===== src/rtl/cc_miss_pkg.sv =====
// Shared types and constants for the cache-miss request controller.
// CC_CWF_EN selects critical-word-first (WRAP) instead of line-aligned INCR fills.
package cc_miss_pkg;

  typedef enum logic {
    ST_IDLE  = 1'b0,
    ST_ISSUE = 1'b1
  } cc_miss_state_e;

  localparam logic [3:0] CC_ARLEN   = 4'd7;
  localparam logic [2:0] CC_ARSIZE  = 3'b011;
  localparam logic [1:0] BURST_INCR = 2'b01;
  localparam logic [1:0] BURST_WRAP = 2'b10;

  localparam int BYTE_W   = 3;
  localparam int WORD_W   = 3;
  localparam int IDX_W    = 9;
  localparam int TAG_W    = 17;
  localparam int WORD_LSB = BYTE_W;
  localparam int IDX_LSB  = WORD_LSB + WORD_W;
  localparam int TAG_LSB  = IDX_LSB + IDX_W;

`ifdef CC_CWF_EN
  localparam logic [1:0] CC_BURST = BURST_WRAP;
`else
  localparam logic [1:0] CC_BURST = BURST_INCR;
`endif

  function automatic logic [31:0] cc_align(
    input logic [31:0] a
  );
`ifdef CC_CWF_EN
    return {a[31:WORD_LSB], {WORD_LSB{1'b0}}};
`else
    return {a[31:IDX_LSB], {IDX_LSB{1'b0}}};
`endif
  endfunction

endpackage


===== src/rtl/cc_miss_req_ctrl_cnt.sv =====
// In-flight fill counter: saturating up/down with sticky underflow flag.
module cc_outstanding_cnt (
  input  logic       clk,
  input  logic       rst_n,
  input  logic       i_inc,
  input  logic       i_dec,
  output logic [2:0] o_cnt,
  output logic       o_err
);

  logic [2:0] r_cnt;
  logic [2:0] w_cnt_nxt;
  logic       r_err;
  logic       w_inc_ok;
  logic       w_dec_ok;
  logic       w_under;

  assign w_inc_ok = i_inc && (r_cnt != 3'd7);
  assign w_dec_ok = i_dec && (r_cnt != 3'd0);
  assign w_under  = i_dec && (r_cnt == 3'd0);

  always_comb begin
    w_cnt_nxt = r_cnt;
    unique case ({w_inc_ok, w_dec_ok})
      2'b10:   w_cnt_nxt = r_cnt + 3'd1;
      2'b01:   w_cnt_nxt = r_cnt - 3'd1;
      default: w_cnt_nxt = r_cnt;
    endcase
  end

  always_ff @(posedge clk or negedge rst_n) begin
    if (!rst_n) begin
      r_cnt <= 3'd0;
      r_err <= 1'b0;
    end else begin
      r_cnt <= w_cnt_nxt;
      if (w_under) r_err <= 1'b1;
    end
  end

  assign o_cnt = r_cnt;
  assign o_err = r_err;

endmodule


===== src/rtl/cc_miss_req_ctrl.sv =====
// Miss request sequencer: FIFO push, AXI AR line-fill issue, in-flight limit.
// Build option: CC_CWF_EN enables critical-word-first WRAP bursts.
module cc_miss_req_ctrl
  import cc_miss_pkg::*;
#(
  parameter int         MAX_OUTSTANDING = 2,
  parameter logic [3:0] ARID            = 4'd0
) (
  input  logic        clk,
  input  logic        rst_n,
  input  logic        miss_req_valid_i,
  input  logic [31:0] miss_req_addr_i,
  output logic        miss_req_ready_o,
  input  logic        miss_addr_fifo_full_i,
  output logic        miss_addr_fifo_wren_o,
  output logic [31:0] miss_addr_fifo_wdata_o,
  output logic [3:0]  mem_arid_o,
  output logic [31:0] mem_araddr_o,
  output logic [3:0]  mem_arlen_o,
  output logic [2:0]  mem_arsize_o,
  output logic [1:0]  mem_arburst_o,
  output logic        mem_arvalid_o,
  input  logic        mem_arready_i,
  input  logic        mem_rvalid_i,
  input  logic        mem_rready_i,
  input  logic        mem_rlast_i,
  output logic [2:0]  outstanding_o,
  output logic        fill_done_o,
  output logic        err_o
);

  localparam logic [2:0] MAX_C = 3'(MAX_OUTSTANDING);

  cc_miss_state_e r_state;
  cc_miss_state_e w_state_nxt;
  logic [31:0]    r_addr;
  logic [31:0]    w_req_addr;
  logic           r_fill_done;
  logic           w_ready;
  logic           w_accept;
  logic           w_retire;
  logic [2:0]     w_cnt;
  logic           w_err;

  assign w_req_addr = cc_align(miss_req_addr_i);
  assign w_retire   = mem_rvalid_i && mem_rready_i && mem_rlast_i;
  assign w_accept   = miss_req_valid_i && w_ready;

  // rst_n gates ready so nothing is accepted while reset is held
  always_comb begin
    w_state_nxt = r_state;
    w_ready     = 1'b0;
    unique case (1'b1)
      (r_state == ST_IDLE): begin
        w_ready = rst_n && !miss_addr_fifo_full_i && (w_cnt < MAX_C);
        if (miss_req_valid_i && w_ready) w_state_nxt = ST_ISSUE;
      end
      (r_state == ST_ISSUE): begin
        if (mem_arready_i) w_state_nxt = ST_IDLE;
      end
      default: w_state_nxt = ST_IDLE;
    endcase
  end

  always_ff @(posedge clk or negedge rst_n) begin
    if (!rst_n) begin
      r_state     <= ST_IDLE;
      r_addr      <= 32'd0;
      r_fill_done <= 1'b0;
    end else begin
      r_state     <= w_state_nxt;
      r_fill_done <= w_retire;
      if (w_accept) r_addr <= w_req_addr;
    end
  end

  cc_outstanding_cnt u_cnt (
    .clk   (clk),
    .rst_n (rst_n),
    .i_inc (w_accept),
    .i_dec (w_retire),
    .o_cnt (w_cnt),
    .o_err (w_err)
  );

  assign miss_req_ready_o       = w_ready;
  assign miss_addr_fifo_wren_o  = w_accept;
  assign miss_addr_fifo_wdata_o = w_req_addr;
  assign mem_arid_o             = ARID;
  assign mem_araddr_o           = r_addr;
  assign mem_arlen_o            = CC_ARLEN;
  assign mem_arsize_o           = CC_ARSIZE;
  assign mem_arburst_o          = CC_BURST;
  assign mem_arvalid_o          = (r_state == ST_ISSUE);
  assign outstanding_o          = w_cnt;
  assign fill_done_o            = r_fill_done;
  assign err_o                  = w_err;

endmodule

===== config.mk =====
export PLATFORM = asap7
export DESIGN_NAME = cc_miss_req_ctrl
export DESIGN_NICKNAME = d
export VERILOG_FILES = /design/src/rtl/cc_miss_pkg.sv /design/src/rtl/cc_miss_req_ctrl_cnt.sv /design/src/rtl/cc_miss_req_ctrl.sv
export SDC_FILE = /design/constraint.sdc
export NUM_CORES = 1
export LEC_CHECK = 0
export BUFFER_PORTS_ARGS = -buffer_cell BUFx2_ASAP7_75t_R
export CAP_MARGIN = 25
export CORE_ASPECT_RATIO = 0.7
export CORE_MARGIN = 2
export CORE_UTILIZATION = 40
export CORNER = BC
export DETAILED_ROUTE_END_ITERATION = 6
export PLACE_DENSITY = 0.77
export SETUP_SLACK_MARGIN = 10.0
export SYNTH_ARGS = -nofsm -noshare
export SYNTH_HDL_FRONTEND = slang
export SYNTH_SLANG_ARGS = --single-unit

===== constraint.sdc =====
# times in ps, capacitances in fF
create_clock -name clk -period 190 [get_ports clk]
set_clock_uncertainty 5 [all_clocks]
set_input_delay 38 -clock clk [delete_from_list [all_inputs] [get_ports clk]]
set_output_delay 38 -clock clk [all_outputs]
set_load 2 [all_outputs]

===== asap7_excerpts/config.mk =====
# From asap7/config.mk (excerpt)
# A value set with ?= is a default, which the design's own settings replace.
export DONT_USE_CELLS          = *x1p*_ASAP7* *xp*_ASAP7*
export DONT_USE_CELLS          += SDF* ICG*
export PLACE_DENSITY ?= 0.60
export MIN_ROUTING_LAYER       ?= M2
export MIN_CLK_ROUTING_LAYER   ?= M4
export MAX_ROUTING_LAYER       ?= M7

===== asap7_excerpts/tech.lef =====
# From asap7/lef/asap7_tech_1x_201209.lef (excerpt)
LAYER M1
  TYPE ROUTING ;
  DIRECTION VERTICAL ;
  PITCH 0.036 ;
  WIDTH 0.018 ;
END M1
LAYER M2
  TYPE ROUTING ;
  DIRECTION HORIZONTAL ;
  WIDTH 0.018 ;
  PITCH 0.045 0.036 ;
END M2
LAYER M3
  TYPE ROUTING ;
  DIRECTION VERTICAL ;
  PITCH 0.036 ;
  WIDTH 0.018 ;
END M3
LAYER M4
  TYPE ROUTING ;
  DIRECTION HORIZONTAL ;
  PITCH 0.048 ;
  WIDTH 0.024 ;
END M4
LAYER M5
  TYPE ROUTING ;
  DIRECTION VERTICAL ;
  PITCH 0.048 ;
  WIDTH 0.024 ;
END M5
LAYER M6
  TYPE ROUTING ;
  DIRECTION HORIZONTAL ;
  PITCH 0.064 ;
  WIDTH 0.032 ;
END M6
LAYER M7
  TYPE ROUTING ;
  DIRECTION VERTICAL ;
  PITCH 0.064 ;
  WIDTH 0.032 ;
  TYPE ROUTING ;
  DIRECTION VERTICAL ;
END M7
# From asap7/lef/asap7sc7p5t_28_R_1x_220121a.lef (excerpt)
SITE asap7sc7p5t
  CLASS CORE ;
  SIZE 0.054 BY 0.270 ;
END asap7sc7p5t

===== asap7_excerpts/setRC.tcl =====
# From asap7/setRC.tcl (excerpt)
# kohm/um and fF/um, for estimates until the routed wires are extracted.
set_layer_rc -layer M2 -resistance 4.62311E-02 -capacitance 1.84542E-01
set_layer_rc -layer M3 -resistance 3.63251E-02 -capacitance 1.53955E-01
set_layer_rc -layer M4 -resistance 2.03083E-02 -capacitance 1.89434E-01
set_layer_rc -layer M5 -resistance 1.93005E-02 -capacitance 1.71593E-01
set_layer_rc -layer M6 -resistance 1.18619E-02 -capacitance 1.76146E-01
set_layer_rc -layer M7 -resistance 1.25311E-02 -capacitance 1.47030E-01
set_wire_rc -signal -resistance 3.23151E-02 -capacitance 1.73323E-01
set_wire_rc -clock -resistance 5.13971E-02 -capacitance 1.44549E-01

===== asap7_excerpts/cells.lib =====
/* An excerpt, not the whole library; the values are those that the flow read. Cells: for some kinds
   of gate, the type with the most instances after synthesis (run 1). It also covers part of the
   worst setup path after layout (run 1). Delay tables are given for some arcs of that path. Units
   and nominal conditions, the same in each file, are given once. Everything else is left out. */
/* asap7/lib/NLDM/asap7sc7p5t_AO_RVT_FF_nldm_211120.lib.gz */
library (asap7sc7p5t_AO_RVT_FF_nldm_211120) {
  delay_model : table_lookup;
  capacitive_load_unit (1,ff);
  leakage_power_unit : "1pW";
  time_unit : "1ps";
  voltage_unit : "1V";
  nom_temperature : 0;
  nom_voltage : 0.77;
  operating_conditions (PVT_0P77V_0C) {
    process : 1;
    temperature : 0;
    voltage : 0.77;
  }
  cell (AO21x2_ASAP7_75t_R) {
    area : 0.10206;
    leakage_power () {
      value : 117.924;
    }
    pin (Y) {
      direction : output;
      function : "(A1 * A2) + (B)";
    }
    pin (A1) {
      direction : input;
      capacitance : 0.619635;
      rise_capacitance : 0.619635;
      fall_capacitance : 0.612907;
    }
    pin (A2) {
      direction : input;
      capacitance : 0.635558;
      rise_capacitance : 0.635482;
      fall_capacitance : 0.635558;
    }
    pin (B) {
      direction : input;
      capacitance : 0.635811;
      rise_capacitance : 0.628616;
      fall_capacitance : 0.635811;
    }
  }
}
/* asap7/lib/NLDM/asap7sc7p5t_INVBUF_RVT_FF_nldm_220122.lib.gz */
library (asap7sc7p5t_INVBUF_RVT_FF_nldm_211120) {
  lu_table_template (delay_template_7x7_x1) {
    variable_1 : input_net_transition;
    variable_2 : total_output_net_capacitance;
  }
  cell (BUFx2_ASAP7_75t_R) {
    area : 0.0729;
    leakage_power () {
      value : 86.9786;
    }
    pin (Y) {
      direction : output;
      function : "A";
    }
    pin (A) {
      direction : input;
      capacitance : 0.577042;
      rise_capacitance : 0.577042;
      fall_capacitance : 0.576706;
    }
  }
  cell (INVx1_ASAP7_75t_R) {
    area : 0.04374;
    leakage_power () {
      value : 32.6162;
    }
    pin (Y) {
      direction : output;
      function : "!A";
    }
    pin (A) {
      direction : input;
      capacitance : 0.683716;
      rise_capacitance : 0.683678;
      fall_capacitance : 0.683716;
    }
  }
  cell (INVx6_ASAP7_75t_R) {
    area : 0.11664;
    pin (Y) {
      direction : output;
      function : "!A";
      timing () {
        related_pin : "A";
        timing_sense : negative_unate;
        timing_type : combinational;
        cell_rise (delay_template_7x7_x1) {
          index_1 ("5, 10, 20, 40, 80, 160, 320");
          index_2 ("5.76, 11.52, 23.04, 46.08, 92.16, 184.32, 368.64");
          values ( \
            "5.78069, 8.4546, 13.6295, 23.9982, 44.7, 86.1642, 169.062", \
            "7.34842, 10.0956, 15.4003, 25.6548, 46.3901, 87.857, 170.782", \
            "9.58456, 13.2167, 18.8423, 29.2507, 50.047, 91.4989, 174.269", \
            "12.6889, 17.5425, 24.853, 36.1611, 56.8653, 98.0483, 180.865", \
            "16.9964, 23.512, 33.1053, 48.1162, 70.8166, 112.03, 194.794", \
            "23.2498, 31.8147, 45.0413, 64.6771, 94.7771, 140.571, 223.387", \
            "32.4422, 43.7066, 61.2753, 88.0268, 127.693, 188.04, 279.049" \
          );
        }
      }
    }
    pin (A) {
      direction : input;
      capacitance : 3.86653;
      rise_capacitance : 3.86653;
      fall_capacitance : 3.86425;
    }
  }
}
/* asap7/lib/NLDM/asap7sc7p5t_SIMPLE_RVT_FF_nldm_211120.lib.gz */
library (asap7sc7p5t_SIMPLE_RVT_FF_nldm_250407) {
  lu_table_template (delay_template_7x7) {
    variable_1 : input_net_transition;
    variable_2 : total_output_net_capacitance;
  }
  cell (AND2x2_ASAP7_75t_R) {
    area : 0.08748;
    cell_leakage_power : 91.3895;
    leakage_power () {
      value : 91.3895;
    }
    pin (Y) {
      direction : output;
      function : "(A * B)";
    }
    pin (A) {
      direction : input;
      capacitance : 0.565527;
      rise_capacitance : 0.565527;
      fall_capacitance : 0.554236;
    }
    pin (B) {
      direction : input;
      capacitance : 0.577011;
      rise_capacitance : 0.576139;
      fall_capacitance : 0.577011;
    }
  }
  cell (AND4x2_ASAP7_75t_R) {
    area : 0.11664;
    pin (Y) {
      direction : output;
      function : "(A * B * C * D)";
      timing () {
        related_pin : "B";
        timing_sense : positive_unate;
        timing_type : combinational;
        cell_rise (delay_template_7x7) {
          index_1 ("5, 10, 20, 40, 80, 160, 320");
          index_2 ("1.44, 2.88, 5.76, 11.52, 23.04, 46.08, 92.16");
          values ( \
            "25.0869, 28.3533, 33.6849, 42.6622, 58.7168, 89.4469, 150.343", \
            "26.0284, 29.3006, 34.6245, 43.6034, 59.6647, 90.3998, 151.292", \
            "28.0405, 31.3066, 36.6259, 45.605, 61.6656, 92.4086, 153.307", \
            "31.7898, 35.1173, 40.4947, 49.5146, 65.6185, 96.3557, 157.226", \
            "37.4246, 40.7826, 46.2263, 55.3756, 71.7192, 102.561, 163.428", \
            "45.8357, 49.3269, 54.8835, 64.0628, 80.3542, 111.429, 172.51", \
            "57.8999, 61.711, 67.5984, 77.0484, 93.4662, 124.503, 185.355" \
          );
        }
      }
    }
    pin (A) {
      direction : input;
      capacitance : 0.656848;
      rise_capacitance : 0.655768;
      fall_capacitance : 0.656848;
    }
    pin (B) {
      direction : input;
      capacitance : 0.613642;
      rise_capacitance : 0.613642;
      fall_capacitance : 0.602716;
    }
    pin (C) {
      direction : input;
      capacitance : 0.611367;
      rise_capacitance : 0.611367;
      fall_capacitance : 0.600087;
    }
    pin (D) {
      direction : input;
      capacitance : 0.629098;
      rise_capacitance : 0.629098;
      fall_capacitance : 0.616871;
    }
  }
}
/* asap7/lib/NLDM/asap7sc7p5t_SEQ_RVT_FF_nldm_220123.lib */
library (asap7sc7p5t_SEQ_RVT_FF_nldm_220123) {
  cell (DFFASRHQNx1_ASAP7_75t_R) {
    area : 0.37908;
    leakage_power () {
      value : 190.671;
    }
    pin (QN) {
      direction : output;
      function : "IQN";
    }
    pin (CLK) {
      direction : input;
      capacitance : 0.503152;
      rise_capacitance : 0.503152;
      fall_capacitance : 0.502958;
    }
    pin (D) {
      direction : input;
      capacitance : 0.623429;
      rise_capacitance : 0.623429;
      fall_capacitance : 0.620511;
    }
    pin (RESETN) {
      direction : input;
      capacitance : 0.802909;
      rise_capacitance : 0.802909;
      fall_capacitance : 0.800303;
    }
    pin (SETN) {
      direction : input;
      capacitance : 1.16446;
      rise_capacitance : 1.16211;
      fall_capacitance : 1.16446;
    }
    ff (IQN,IQNN) {
      clear : "!SETN";
      clocked_on : "CLK";
      next_state : "!D";
      preset : "!RESETN";
    }
  }
}

## Word-level counts from Yosys, hierarchy flattened

Cells that the tools add are included.

| storage, ports and cells | value |
|---|---|
| register bits | 32 |
| input bits | 40 |
| logic and storage cells | 30 |

| operators by class | value |
|---|---|
| add/subtract/negate cells | 2 |
| magnitude comparators | 1 |
| eq/ne operators | 3 |
| mux-type cells | 5 |
| bitwise operators | 1 |
| reductions and logical operators | 13 |

Operators by type and width:

| cell | count |
|---|---|
| logical AND 1 bit | 9 |
| case mux 3 bit (2 select lines) | 1 |
| adder 3 x 1 -> 3 bit, second input constant | 1 |
| zero test 3 bit | 1 |
| less-than comparator 3 x 2 -> 1 bit, second input constant | 1 |
| 2-to-1 mux 1 bit | 3 |
| != test 3 bit, second input constant | 1 |
| nonzero test 3 bit | 1 |
| subtractor 3 x 1 -> 3 bit, second input constant | 1 |
| equality test 2 x 1 -> 1 bit, second input constant | 1 |
| equality test 2 bit, second input constant | 1 |
| case mux 1 bit (2 select lines) | 1 |
| nonzero test 2 bit | 1 |
| zero test 1 bit | 1 |
| inverter 1 bit | 1 |

## Depth between registers and ports, before layout

Gate-level depths: netlist (run 1).

| logic depth | value |
|---|---|
| depth after elaboration | 8 |
| mapped depth | 6 |
| depth with buffers taken out | 5 |

## Hierarchy

Synthesis (run 1) repeated with hierarchy kept, for this count alone.

| unflattened totals | value |
|---|---|
| cell total of the unflattened synthesis | 214 |
| area, all modules | 27.498 um^2 |

Modules (own cells, without submodules):

| module | times used | cells each | area an instance (um^2) | sequential area each (um^2) |
|---|---|---|---|---|
| cc_miss_req_ctrl | 1 | 185 | 23.707 | 10.614 |
| cc_outstanding_cnt | 1 | 29 | 3.791 | 1.516 |

## Least setup slack after synthesis (run 1)

OpenSTA, ideal clock, no wires.

| timing path | value |
|---|---|
| path type | register to register |
| start point | register u_cnt.r_cnt[1], in the netlist u_cnt.o_cnt[1] |
| end point | register r_addr[15], in the netlist mem_araddr_o[15] |
| arrival | 145.2 ps |
| path slack | 25.2 ps |
| cell stages (with the launch flop) | 7 |
| path buffers | 1 |
| period minus slack after synthesis | 164.8 ps |
| cells stage by stage | DFFASRHQNx1 > AND4x2 > NAND3x2 > INVx6 > BUFx6f > AND2x2 > AO21x2 |

| on the way | value |
|---|---|
| word-level cells in the longest chain between the ends | 4 |

Ends and longest elaborated chain:

| element | line | source |
|---|---|---|
| start, declared | cc_miss_req_ctrl_cnt.sv:11 | `logic [2:0] r_cnt;` |
| start signal, assigned | cc_miss_req_ctrl_cnt.sv:36 | `r_cnt <= w_cnt_nxt;` |
| less-than comparator 3 x 2 -> 1 bit | cc_miss_req_ctrl.sv:55 | `w_ready = rst_n && !miss_addr_fifo_full_i && (w_cnt < MAX_C);` |
| logical AND 1 bit | cc_miss_req_ctrl.sv:55 |  |
| 2-to-1 mux 1 bit | cc_miss_req_ctrl.sv:53 | `unique case (1'b1)` |
| logical AND 1 bit | cc_miss_req_ctrl.sv:47 | `assign w_accept = miss_req_valid_i && w_ready;` |
| end signal, assigned | cc_miss_req_ctrl.sv:73 | `if (w_accept) r_addr <= w_req_addr;` |
| end, declared | cc_miss_req_ctrl.sv:36 | `logic [31:0] r_addr;` |

No other way between the ends.
A chain may end at the register's enable or synchronous reset.

## Worst setup path in the final report (run 1)

| timing path | value |
|---|---|
| start point | register r_state, in the netlist mem_arvalid_o |
| end point | output miss_addr_fifo_wren_o |

| on the way | value |
|---|---|
| word-level cells in the longest chain between the ends | 2 |

Ends and longest elaborated chain:

| element | line | source |
|---|---|---|
| start, declared | cc_miss_req_ctrl.sv:34 | `cc_miss_state_e r_state;` |
| start signal, assigned | cc_miss_req_ctrl.sv:71 | `r_state <= w_state_nxt;` |
| 2-to-1 mux 1 bit | cc_miss_req_ctrl.sv:53 |  |
| logical AND 1 bit | cc_miss_req_ctrl.sv:47 |  |
| end, declared | cc_miss_req_ctrl.sv:15 | `output logic miss_addr_fifo_wren_o,` |

No other way between the ends.

## Cells and area after synthesis (run 1), for the excerpt's cell types

Cells by type:

| library cell | count | area of all instances (um^2) |
|---|---|---|
| BUFx2 | 53 | 3.864 |
| INVx1 | 33 | 1.443 |
| DFFASRHQNx1 | 32 | 12.131 |
| AND2x2 | 25 | 2.187 |
| AO21x2 | 19 | 1.939 |
| AND4x2 | 1 | 0.117 |
| INVx6 | 1 | 0.117 |
| types not in the excerpt (13) | 28 | 3.120 |
| all cells | 192 | 24.917 |

## Cell delays on the worst setup path of the routed design (run 1)

With extracted wires. A load is pins plus wire; the timer also models wire resistance, so a delay can differ from the table's value at that load.

| start of the path | value |
|---|---|
| path type | register to output |
| launch clock arrival | 36.6 ps |

Arcs:

| library cell | timing arc | edges | wire delay to the input (ps) | slew at the input (ps) | load (fF) | arc delay (ps) | output arrival (ps) |
|---|---|---|---|---|---|---|---|
| DFFASRHQNx1 | CLK->QN | rise->rise | 0.0 | 21.1 | 1.94 | 46.9 | 83.5 |
| AND4x2 | B->Y | rise->rise | 0.2 | 21.8 | 3.39 | 32.5 | 116.2 |
| NAND3x2 | C->Y | rise->fall | 0.3 | 18.3 | 5.42 | 12.9 | 129.4 |
| INVx6 | A->Y | fall->rise | 0.4 | 20.9 | 2.37 | 7.5 | 137.3 |
| BUFx6f | A->Y | rise->rise | 0.3 | 8.6 | 2.26 | 11.9 | 149.5 |

| end of the path | value |
|---|---|
| arrival | 149.8 ps |
| required time | 147.0 ps |
| path slack | -2.8 ps |

==> results of run 1 <==
-- synth_stat cells --
| cell type | instances |
|---|---|
| AND2x2 | 25 |
| AND3x1 | 2 |
| AND4x2 | 1 |
| AO21x1 | 9 |
| AO21x2 | 19 |
| AOI21x1 | 2 |
| BUFx12f | 1 |
| BUFx2 | 53 |
| BUFx6f | 3 |
| DFFASRHQNx1 | 32 |
| INVx1 | 33 |
| INVx6 | 1 |
| NAND3x2 | 1 |
| NOR2x1 | 1 |
| OA21x2 | 3 |
| OAI21x1 | 1 |
| OR2x2 | 2 |
| TIEHIx1 | 1 |
| TIELOx1 | 1 |
| XNOR2x2 | 1 |
-- repair_timing --
action                                  4_1_cts  5_1_grt
resized for setup                             4        1
hold buffers                                  1        0
endpoints found under the hold margin         1        0
setup buffers                                 3        0
gates cloned                                  1        0
pin swaps                                     3        2
endpoints found under the setup margin        4        6
-- power groups by stage --
stage	logic, uW	clock network (uW)	registers, uW
floorplan	390	0	471
global route	623	173	468
global placement	583	0	468
CTS	599	165	464
finish	588	161	463
detailed placement	587	0	472
-- through the flow --
stage / area (um2) / worst slack [ps] / instances
finish: 32.47 / -2.757 / 345
global route: 32.47 / -8.980 / 345
CTS: 32.54 / -3.266 / 346
detailed placement: 31.32 / 6.120 / 334
global placement: 31.32 / 7.985 / 334
floorplan: 27.32 / 25.16 / 247
-- flip-flops by register name, summed over array words and instances (netlist names) --
signal,cells
mem_araddr_o,26
fill_done_o,1
mem_arvalid_o,1
u_cnt.o_err,1
u_cnt.o_cnt,3
-- worst paths after layout --
kind | from | to | slack [ps] | cells past startpoint
max | mem_arvalid_o$_DFF_PN0_ | miss_addr_fifo_wren_o | -3 | 4
min | mem_arready_i | mem_arvalid_o$_DFF_PN0_ | 11 | 3
max reg2reg | mem_arvalid_o$_DFF_PN0_ | mem_araddr_o[23]$_DFFE_PN0P_ | 6 | 5
min reg2reg | u_cnt.o_err$_DFFE_PN0P_ | u_cnt.o_err$_DFFE_PN0P_ | 42 | 2
max in group asynchronous | rst_n | mem_araddr_o[20]$_DFFE_PN0P_ | 146 | 2
min in group asynchronous | rst_n | mem_araddr_o[8]$_DFFE_PN0P_ | 17 | 2
-- critical path: cells and delay by family (launching register included) --
kind                   cells  cell delay [ps]
flip-flops                 1               47
AND/OR/NAND/NOR            2               45
buffers and inverters      2               19
-- layout by cell type (no fill, tap or decap) --
master | synthesis | routed
BUFx2 | 53 | 96
OAI21x1 | 1 | 1
INVx4 | 0 | 1
NOR2x1 | 1 | 1
AND3x1 | 2 | 2
BUFx6f | 3 | 1
NAND3x2 | 1 | 1
BUFx3 | 0 | 9
AND2x2 | 25 | 25
AO21x2 | 19 | 19
AOI21x1 | 2 | 2
XNOR2x2 | 1 | 1
TIEHIx1 | 1 | 38
DFFASRHQNx1 | 32 | 32
BUFx8 | 0 | 2
AND4x2 | 1 | 1
OA21x2 | 3 | 3
TIELOx1 | 1 | 19
AO21x1 | 9 | 9
INVx6 | 1 | 1
OR2x2 | 2 | 2
INVx1 | 33 | 33
-- cells by family after synthesis --
kind of cell / count (synthesis) / synth area share
flip-flops: 32 / 0.4868
XOR/XNOR: 1 / 0.006437
AO/OA/AOI/OAI: 34 / 0.1358
AND/OR/NAND/NOR: 32 / 0.1217
buffers and inverters: 91 / 0.2458
other: 2 / 0.003511
-- final cells by class --
class                           instances  area, um2
Fill cell                             350      25.54
Sequential cell                        32      12.13
Timing Repair Buffer                  101      7.567
Multi-Input combinational cell         67      6.576
Tie cell                               57      2.493
Inverter                               34      1.560
Tap cell                               46      1.341
Clock buffer                            7     0.7144
Timing Repair inverter                  1    0.08748
-- layer usage --
metal,track usage,vias up,share of wire
M1,-,676,-
M2,0.1039,922,0.34
M3,0.1002,166,0.42
M4,0.04581,69,0.16
M5,0.02609,0,0.085
M6,0,0,0
M7,0,-,0
==> impl_metrics.csv, run 1 <==
group,metric,value,unit
global_routing,grt_max_degree,33,
placement,globalplace.congestion,0.5262,
cts,cts.sinks,32,
die,die_area,142.4,um2
setup_path,arrival,150,ps
setup_path,cp_slowest_cell,"DFFASRHQNx1",
flow_run,maxCapViolations,0,
cts,htree_levels,2,
cts,cts_max_path_buffers,2,
global_routing,grt.total_usage,0.05568,
setup_path,slowest_delay,47,ps
timing,worst_pin_slew,68.47,ps
power_and_ir_drop,powerDensity,37320,mW/mm2
route,drt_pass1_iterations,3,
die,dieHeight,10.60,um
power_and_ir_drop,power.leakage,0.01505,uW
setup_path,crit_fanout,3,
power_and_ir_drop,combPwrFrac,0.485,
yosys,ys_seq_elements,32,
yosys,yosysTopAreaCell,"DFFASRHQNx1",
yosys,yosysWarnings,1,
layout,drive_above_1_share,0.5418,
die,die_w,13.43,um
route,drtAntennaViolNets,0,
layout,synthToLayoutAreaGrowth,30.31,%
cts,clkTransAtPathRegs,21,ps
yosys,synth-seq-area-share,0.4868,
yosys,syn_inst,192,
timing,holdWs,10.63,ps
route,routed_wirelength,656,um
cts,clkLatencyLatePin,37,ps
power_and_ir_drop,p_int,798.5,uW
setup_path,crit_type,"register to primary output",
route,routed-wl-m3,274,um
route,wl_per_cell,1.901,um
cts,cts-root-buf,"BUFx2",
route,via_per_inst,5.313,
global_routing,grt_pass1_vias,1796,
layout,utilization,0.5597,
power_and_ir_drop,pwr-share-seq,0.382,
timing,fin_crit_sh,1.015,
timing,slew_headroom,0.7860,
status,outcome,"finished, violations left",
timing,clock.fmax,5.188,GHz
yosys,syn-cell-area,24.92,um2
power_and_ir_drop,pwr-share-clk,0.133,
route,vias,1833,
cts,numCtsBuffers,5,
route,m4_length,103,um
power_and_ir_drop,net-switching-power,413.3,uW
placement,port_buffers,93,
yosys,synth_top_area_frac,0.4868,
placement,dpl.hpwl,541,um
timing,hold_viol,0,
power_and_ir_drop,total_power,1212,uW
layout,nets,339,
die,core_area,58.01,um2
power_and_ir_drop,ir_drop,12.36,mV
die,start_util,0.4295,
setup_path,worstPathRequired,147,ps
route,routedLengthm2,221,um
cts,cts_tree,"built",
setup_path,end_kind,"primary output",
route,drc_errors,0,
timing,fin_ws,-2.757,ps
yosys,yosysUniqueCellTypes,20,
hold_path,min_path_type,"input port to register",
yosys,synth.area.top_cells,"DFFASRHQNx1 (49%), BUFx2 (16%), AND2x2 (8.8%)",
yosys,synth_area_per_cell,0.1298,um2
global_routing,grt_pass1_wl,986,um
setup_path,crit_chain,"AND4x2 > NAND3x2 > INVx6 > BUFx6f",
setup_path,crit_path_start_kind,"register",
timing,tns,-2.757,ps
timing,period_needed,192.8,ps
global_routing,grt-ovfl-total,0,
timing,grt_setup_unrepaired,"yes",
timing,setup-violations-final,1,
power_and_ir_drop,sw_frac_of_total,0.3411,
route,initialDrtViolationCount,40,
die,pin_count,125,
timing,drv_slew,0,
die,rows,23,
status,failed_checks,"negative setup slack",
layout,diodes,0,
No activity file was read; power rests on OpenSTA's default activity.
==> inputs of run 2 (changes only) <==
- CTS_BUF_LIST: unset -> BUFx4_ASAP7_75t_R BUFx8_ASAP7_75t_R
- SKIP_LAST_GASP: unset -> 1
==> impl_metrics.csv, run 2 (synthesis gave the netlist of run 1 again) <==
group,metric,value,unit
setup_path,slowest_delay,45,ps
die,core_area,58.01,um2
setup_path,arrival,150,ps
route,m4_length,104,um
timing,fin_ws,-3.494,ps
layout,largest_reg_flops,26,
layout,utilization,0.5707,
placement,port_buffers,93,
power_and_ir_drop,power.leakage,0.01609,uW
route,wl_per_cell,1.928,um
die,pin_count,125,
layout,layout.cells.non_filler,348,
timing,slew_headroom,0.7845,
setup_path,cp_slowest_cell,"DFFASRHQNx1",
setup_path,cp_num_buf_inv,2,
global_routing,grt.total_usage,0.05631,
timing,hold_viol,0,
power_and_ir_drop,ir_drop,13.07,mV
placement,placed_cells,334,
timing,worst_pin_slew,68.95,ps
layout,layout_commonest_cell,"BUFx2",
route,vias,1846,
route,drc_errors,0,
setup_path,crit_family,"flip-flops",
cts,cts.sinks,32,
layout,drive_above_1_share,0.5464,
setup_path,r2r_cells,7,
hold_path,hold_path_end,"mem_arvalid_o$_DFF_PN0_",
timing,clock.fmax,5.168,GHz
die,die_area,142.4,um2
route,routedLengthm2,228,um
cts,htree_levels,2,
timing,holdWs,8.637,ps
global_routing,grt_max_degree,33,
timing,setup-violations-final,2,
placement,dpl.hpwl,541,um
hold_path,min_path_cells,3,
placement,dpl_worst_slack,6.120,ps
power_and_ir_drop,total_power,1253,uW
route,drt_pass1_iterations,2,
timing,fin_crit_sh,1.018,
timing,drv_slew,0,
setup_path,worstPathRequired,147,ps
die,rows,23,
route,via_per_inst,5.305,
timing,period_needed,193.5,ps
power_and_ir_drop,powerDensity,37850,mW/mm2
global_routing,grt_pass1_wl,996,um
die,start_util,0.4295,
setup_path,crit_fanout,2,
timing,grt_setup_unrepaired,"yes",
cts,cts-root-buf,"BUFx4",
setup_path,crit_chain,"AND4x2 > NAND3x2 > INVx6 > BUFx6f",
hold_path,min_path_type,"input port to register",
die,die_w,13.43,um
route,routed-wl-m3,281,um
cts,clkTransAtPathRegs,15,ps
route,initialDrtViolationCount,36,
layout,final_cell_mix,"BUFx2 (91), TIEHIx1 (38), INVx1 (33), DFFASRHQNx1 (32), AND2x2 (25)",
setup_path,crit_path_start_kind,"register",
cts,cts_tree,"built",
layout,synthToLayoutAreaGrowth,32.89,%
hold_path,worstHoldStart,"mem_arready_i",
layout,nets,342,
status,outcome,"finished, violations left",
setup_path,reg2reg_to,"mem_araddr_o[18]$_DFFE_PN0P_",
route,routed_wirelength,671,um
global_routing,grt_pass1_vias,1803,
setup_path,crit_type,"register to primary output",
status,failed_checks,"negative setup slack",
placement,globalplace.congestion,0.5262,
cts,numCtsBuffers,5,
cts,clkLatencyLatePin,40,ps
setup_path,reg2reg_slack,10,ps
setup_path,reg2reg_from,"mem_arvalid_o$_DFF_PN0_",
cts,cts_max_path_buffers,2,
global_routing,grt-ovfl-total,0,
layout,diodes,0,
setup_path,end_kind,"primary output",
die,dieHeight,10.60,um
flow_run,maxCapViolations,0,
route,drtAntennaViolNets,0,
-- run 2: cell count changes in the layout (fill, tap and decap cells not counted), sizes merged --
cell / previous run / this run
INV: 35 / 36
BUF: 108 / 110
-- run 2: repair_timing --
action | 4_1_cts | 5_1_grt
resized for setup | 6 | 7
gates cloned | 1 | 1
pin swaps | 3 | 2
hold buffers | 1 | 0
hold endpoints to repair | 1 | 0
setup buffers | 4 | 1
endpoints found under the setup margin | 4 | 17
-- run 2: where the power goes --
part	total, uW	switching (uW)	leakage (uW)	internal, uW
logic	601	293	0.0118	307
clock network	188	78.4	0.000685	110
registers	465	44.9	0.00361	420
-- run 2: metrics by stage --
| stage | cell area, um2 | TNS (ps) |
|---|---|---|
| final | 33.11 | -3.994 |
| after detailed placement | 31.32 | 0 |
| after floorplan | 27.32 | 0 |
| after global placement | 31.32 | 0 |
| after CTS | 32.83 | -4.611 |
| after global routing | 33.11 | -13.35 |
-- run 2: worst reg2reg max path: cells and delay by family, from the launching register on --
family	cells	stage delay [ps]
simple gates	3	62
compound gates	1	11
buf+inv	3	45
flops	1	45
-- run 2: how the worst max path moves through the flow --
| stage | depth (start not counted) | from | endpoint | slack, ps |
|---|---|---|---|---|
| after floorplan | 6 | u_cnt.o_cnt[1]$_DFFE_PN0P_ | mem_araddr_o[15]$_DFFE_PN0P_ | 25 |
| after global placement | 6 | rst_n | mem_araddr_o[10]$_DFFE_PN0P_ | 8 |
| after detailed placement | 6 | rst_n | mem_araddr_o[23]$_DFFE_PN0P_ | 6 |
| after CTS | 4 | mem_arvalid_o$_DFF_PN0_ | miss_addr_fifo_wren_o | -4 |
| after global routing | 4 | mem_arvalid_o$_DFF_PN0_ | miss_addr_fifo_wren_o | -8 |
| final | 4 | mem_arvalid_o$_DFF_PN0_ | miss_addr_fifo_wren_o | -3 |
-- run 2: layer usage --
metal / up-vias / track usage / share of wire
M7: - / 0 / 0
M6: 0 / 0 / 0
M5: 0 / 0.02609 / 0.083
M4: 68 / 0.04581 / 0.15
M3: 166 / 0.1007 / 0.42
M2: 930 / 0.1066 / 0.34
M1: 682 / - / -
-- run 2: area by class of cell --
class                           count  area, um2
Clock buffer                        7     0.8602
Fill cell                         348      24.90
Inverter                           34      1.560
Multi-Input combinational cell     67      6.576
Sequential cell                    32      12.13
Tap cell                           46      1.341
Tie cell                           57      2.493
Timing Repair Buffer              103      7.975
Timing Repair inverter              2     0.1750
==> inputs of run 3 (changes only) <==
- PLACE_DENSITY: 0.77 -> 0.8
- clock period: 190 -> 170 ps (I/O delays scaled with it)
==> impl_metrics.csv, run 3 (synthesis gave the netlist of run 1 again) <==
group,metric,value,unit
layout,drive_above_1_share,0.5592,
die,die_w,13.43,um
setup_path,cp_slowest_cell,"DFFASRHQNx1",
timing,drv_slew,0,
route,routed-wl-m3,270,um
route,via_per_inst,5.377,
route,routedLengthm2,248,um
layout,final_area,33.49,um2
die,start_util,0.4295,
route,drtAntennaViolNets,0,
status,failed_checks,"negative setup slack",
timing,setup-violations-final,12,
timing,clock.fmax,5.356,GHz
cts,clkTransAtPathRegs,14,ps
route,vias,1882,
die,core_area,58.01,um2
global_routing,grt_max_degree,33,
global_routing,grt_pass1_vias,1820,
placement,globalplace.congestion,0.5225,
flow_run,maxCapViolations,0,
timing,hold_viol,0,
timing,period_needed,186.7,ps
timing,slew_headroom,0.7807,
hold_path,min_path_type,"input port to register",
layout,layout_commonest_cell,"BUFx2",
setup_path,crit_fanout,2,
die,rows,23,
setup_path,slowest_delay,43,ps
global_routing,m2_usage,0.1114,
layout,diodes,0,
layout,nets,344,
die,dieHeight,10.60,um
placement,dpl.hpwl,556.4,um
die,pin_count,125,
power_and_ir_drop,total_power,1411,uW
cts,cts.sinks,32,
layout,synthToLayoutAreaGrowth,34.41,%
route,initialDrtViolationCount,40,
placement,dpl_worst_slack,2.119,ps
cts,clkLatencyLatePin,40,ps
timing,grt_setup_unrepaired,"yes",
layout,utilization,0.5773,
power_and_ir_drop,power.leakage,0.01649,uW
global_routing,grt_pass1_wl,1.032,mm
power_and_ir_drop,ir_drop,14.98,mV
route,m4_length,112,um
placement,dpl_cell_area,31.55,um2
setup_path,worstPathRequired,131,ps
global_routing,grt-busiest-layer,"M2",
die,die_area,142.4,um2
route,routed_wirelength,693,um
setup_path,crit_path_start_kind,"register",
layout,final_cell_mix,"BUFx2 (89), TIEHIx1 (38), DFFASRHQNx1 (32), INVx1 (30), AND2x2 (22)",
global_routing,globalRoutem4Util,0.05108,
cts,cts_max_path_buffers,2,
cts,numCtsBuffers,5,
cts,htree_levels,2,
timing,worst_pin_slew,70.19,ps
route,drc_errors,0,
layout,largest_reg_flops,26,
timing,fin_crit_sh,1.098,
setup_path,crit_type,"register to primary output",
timing,holdWs,6.346,ps
cts,cts-root-buf,"BUFx4",
global_routing,grt.total_usage,0.05825,
route,wl_per_cell,1.980,um
global_routing,grt-ovfl-total,0,
cts,cts_tree,"built",
route,drt_pass1_iterations,3,
setup_path,crit_chain,"AND4x2 > NAND3x2 > INVx6 > BUFx6f",
timing,fin_ws,-16.72,ps
power_and_ir_drop,powerDensity,42140,mW/mm2
global_routing,use_m3,0.09851,
setup_path,arrival,148,ps
status,outcome,"finished, violations left",
setup_path,end_kind,"primary output",
placement,port_buffers,93,
==> run 3: what timing repair did <==
item | CTS | global route
resized for setup | 14 | 3
setup buffers | 8 | 0
pin swaps | 3 | 2
gates cloned | 1 | 0
hold endpoints to repair | 1 | 0
setup endpoints to repair | 8 | 34
hold buffers | 1 | 0
==> run 3: critical path, delay by kind of cell (launching register included) <==
kind	cells	cell delay (ps)
flip-flops	1	43
AND/OR/NAND/NOR	2	44
buffers and inverters	2	19
==> run 3: where the power goes <==
group / leakage, uW / internal (uW) / total [uW] / switching, uW
Sequential: 0.00361 / 469 / 513 / 44.0
Combinational: 0.0124 / 374 / 723 / 349
Clock: 0.000489 / 86.0 / 175 / 89.0
==> run 3: final timing paths <==
kind	start	to	slack (ps)	depth (start not counted)
max in group asynchronous	rst_n	mem_araddr_o[19]$_DFFE_PN0P_	132	2
min reg2reg	mem_araddr_o[26]$_DFFE_PN0P_	mem_araddr_o[26]$_DFFE_PN0P_	43	2
max	u_cnt.o_cnt[1]$_DFFE_PN0P_	miss_addr_fifo_wren_o	-17	4
min	mem_arready_i	mem_arvalid_o$_DFF_PN0_	6	3
max reg2reg	u_cnt.o_cnt[1]$_DFFE_PN0P_	mem_araddr_o[23]$_DFFE_PN0P_	-8	6
min in group asynchronous	rst_n	mem_araddr_o[14]$_DFFE_PN0P_	10	2
==> run 3: final cells by class <==
| cell class | count | area (um2) |
|---|---|---|
| clock buffer | 6 | 0.6124 |
| sequential | 32 | 12.13 |
| timing repair inverter | 1 | 0.1021 |
| fill | 356 | 24.52 |
| tap | 46 | 1.341 |
| inverter | 34 | 1.618 |
| clock inverter | 1 | 0.05832 |
| tie | 57 | 2.493 |
| multi-input combinational | 67 | 6.751 |
| timing repair buffer | 106 | 8.384 |
==> run 3: stage by stage <==
step                      TNS (ps)  instances
after floorplan                  0        247
after global placement           0        334
after detailed placement         0        334
after CTS                   -66.11        350
after global routing        -109.6        350
final                       -53.03        350
==> run 3: metal layers <==
layer,up-vias,share of wire
M1,686,-
M2,966,0.36
M3,160,0.39
M4,70,0.16
M5,0,0.088
M6,0,0
M7,-,0
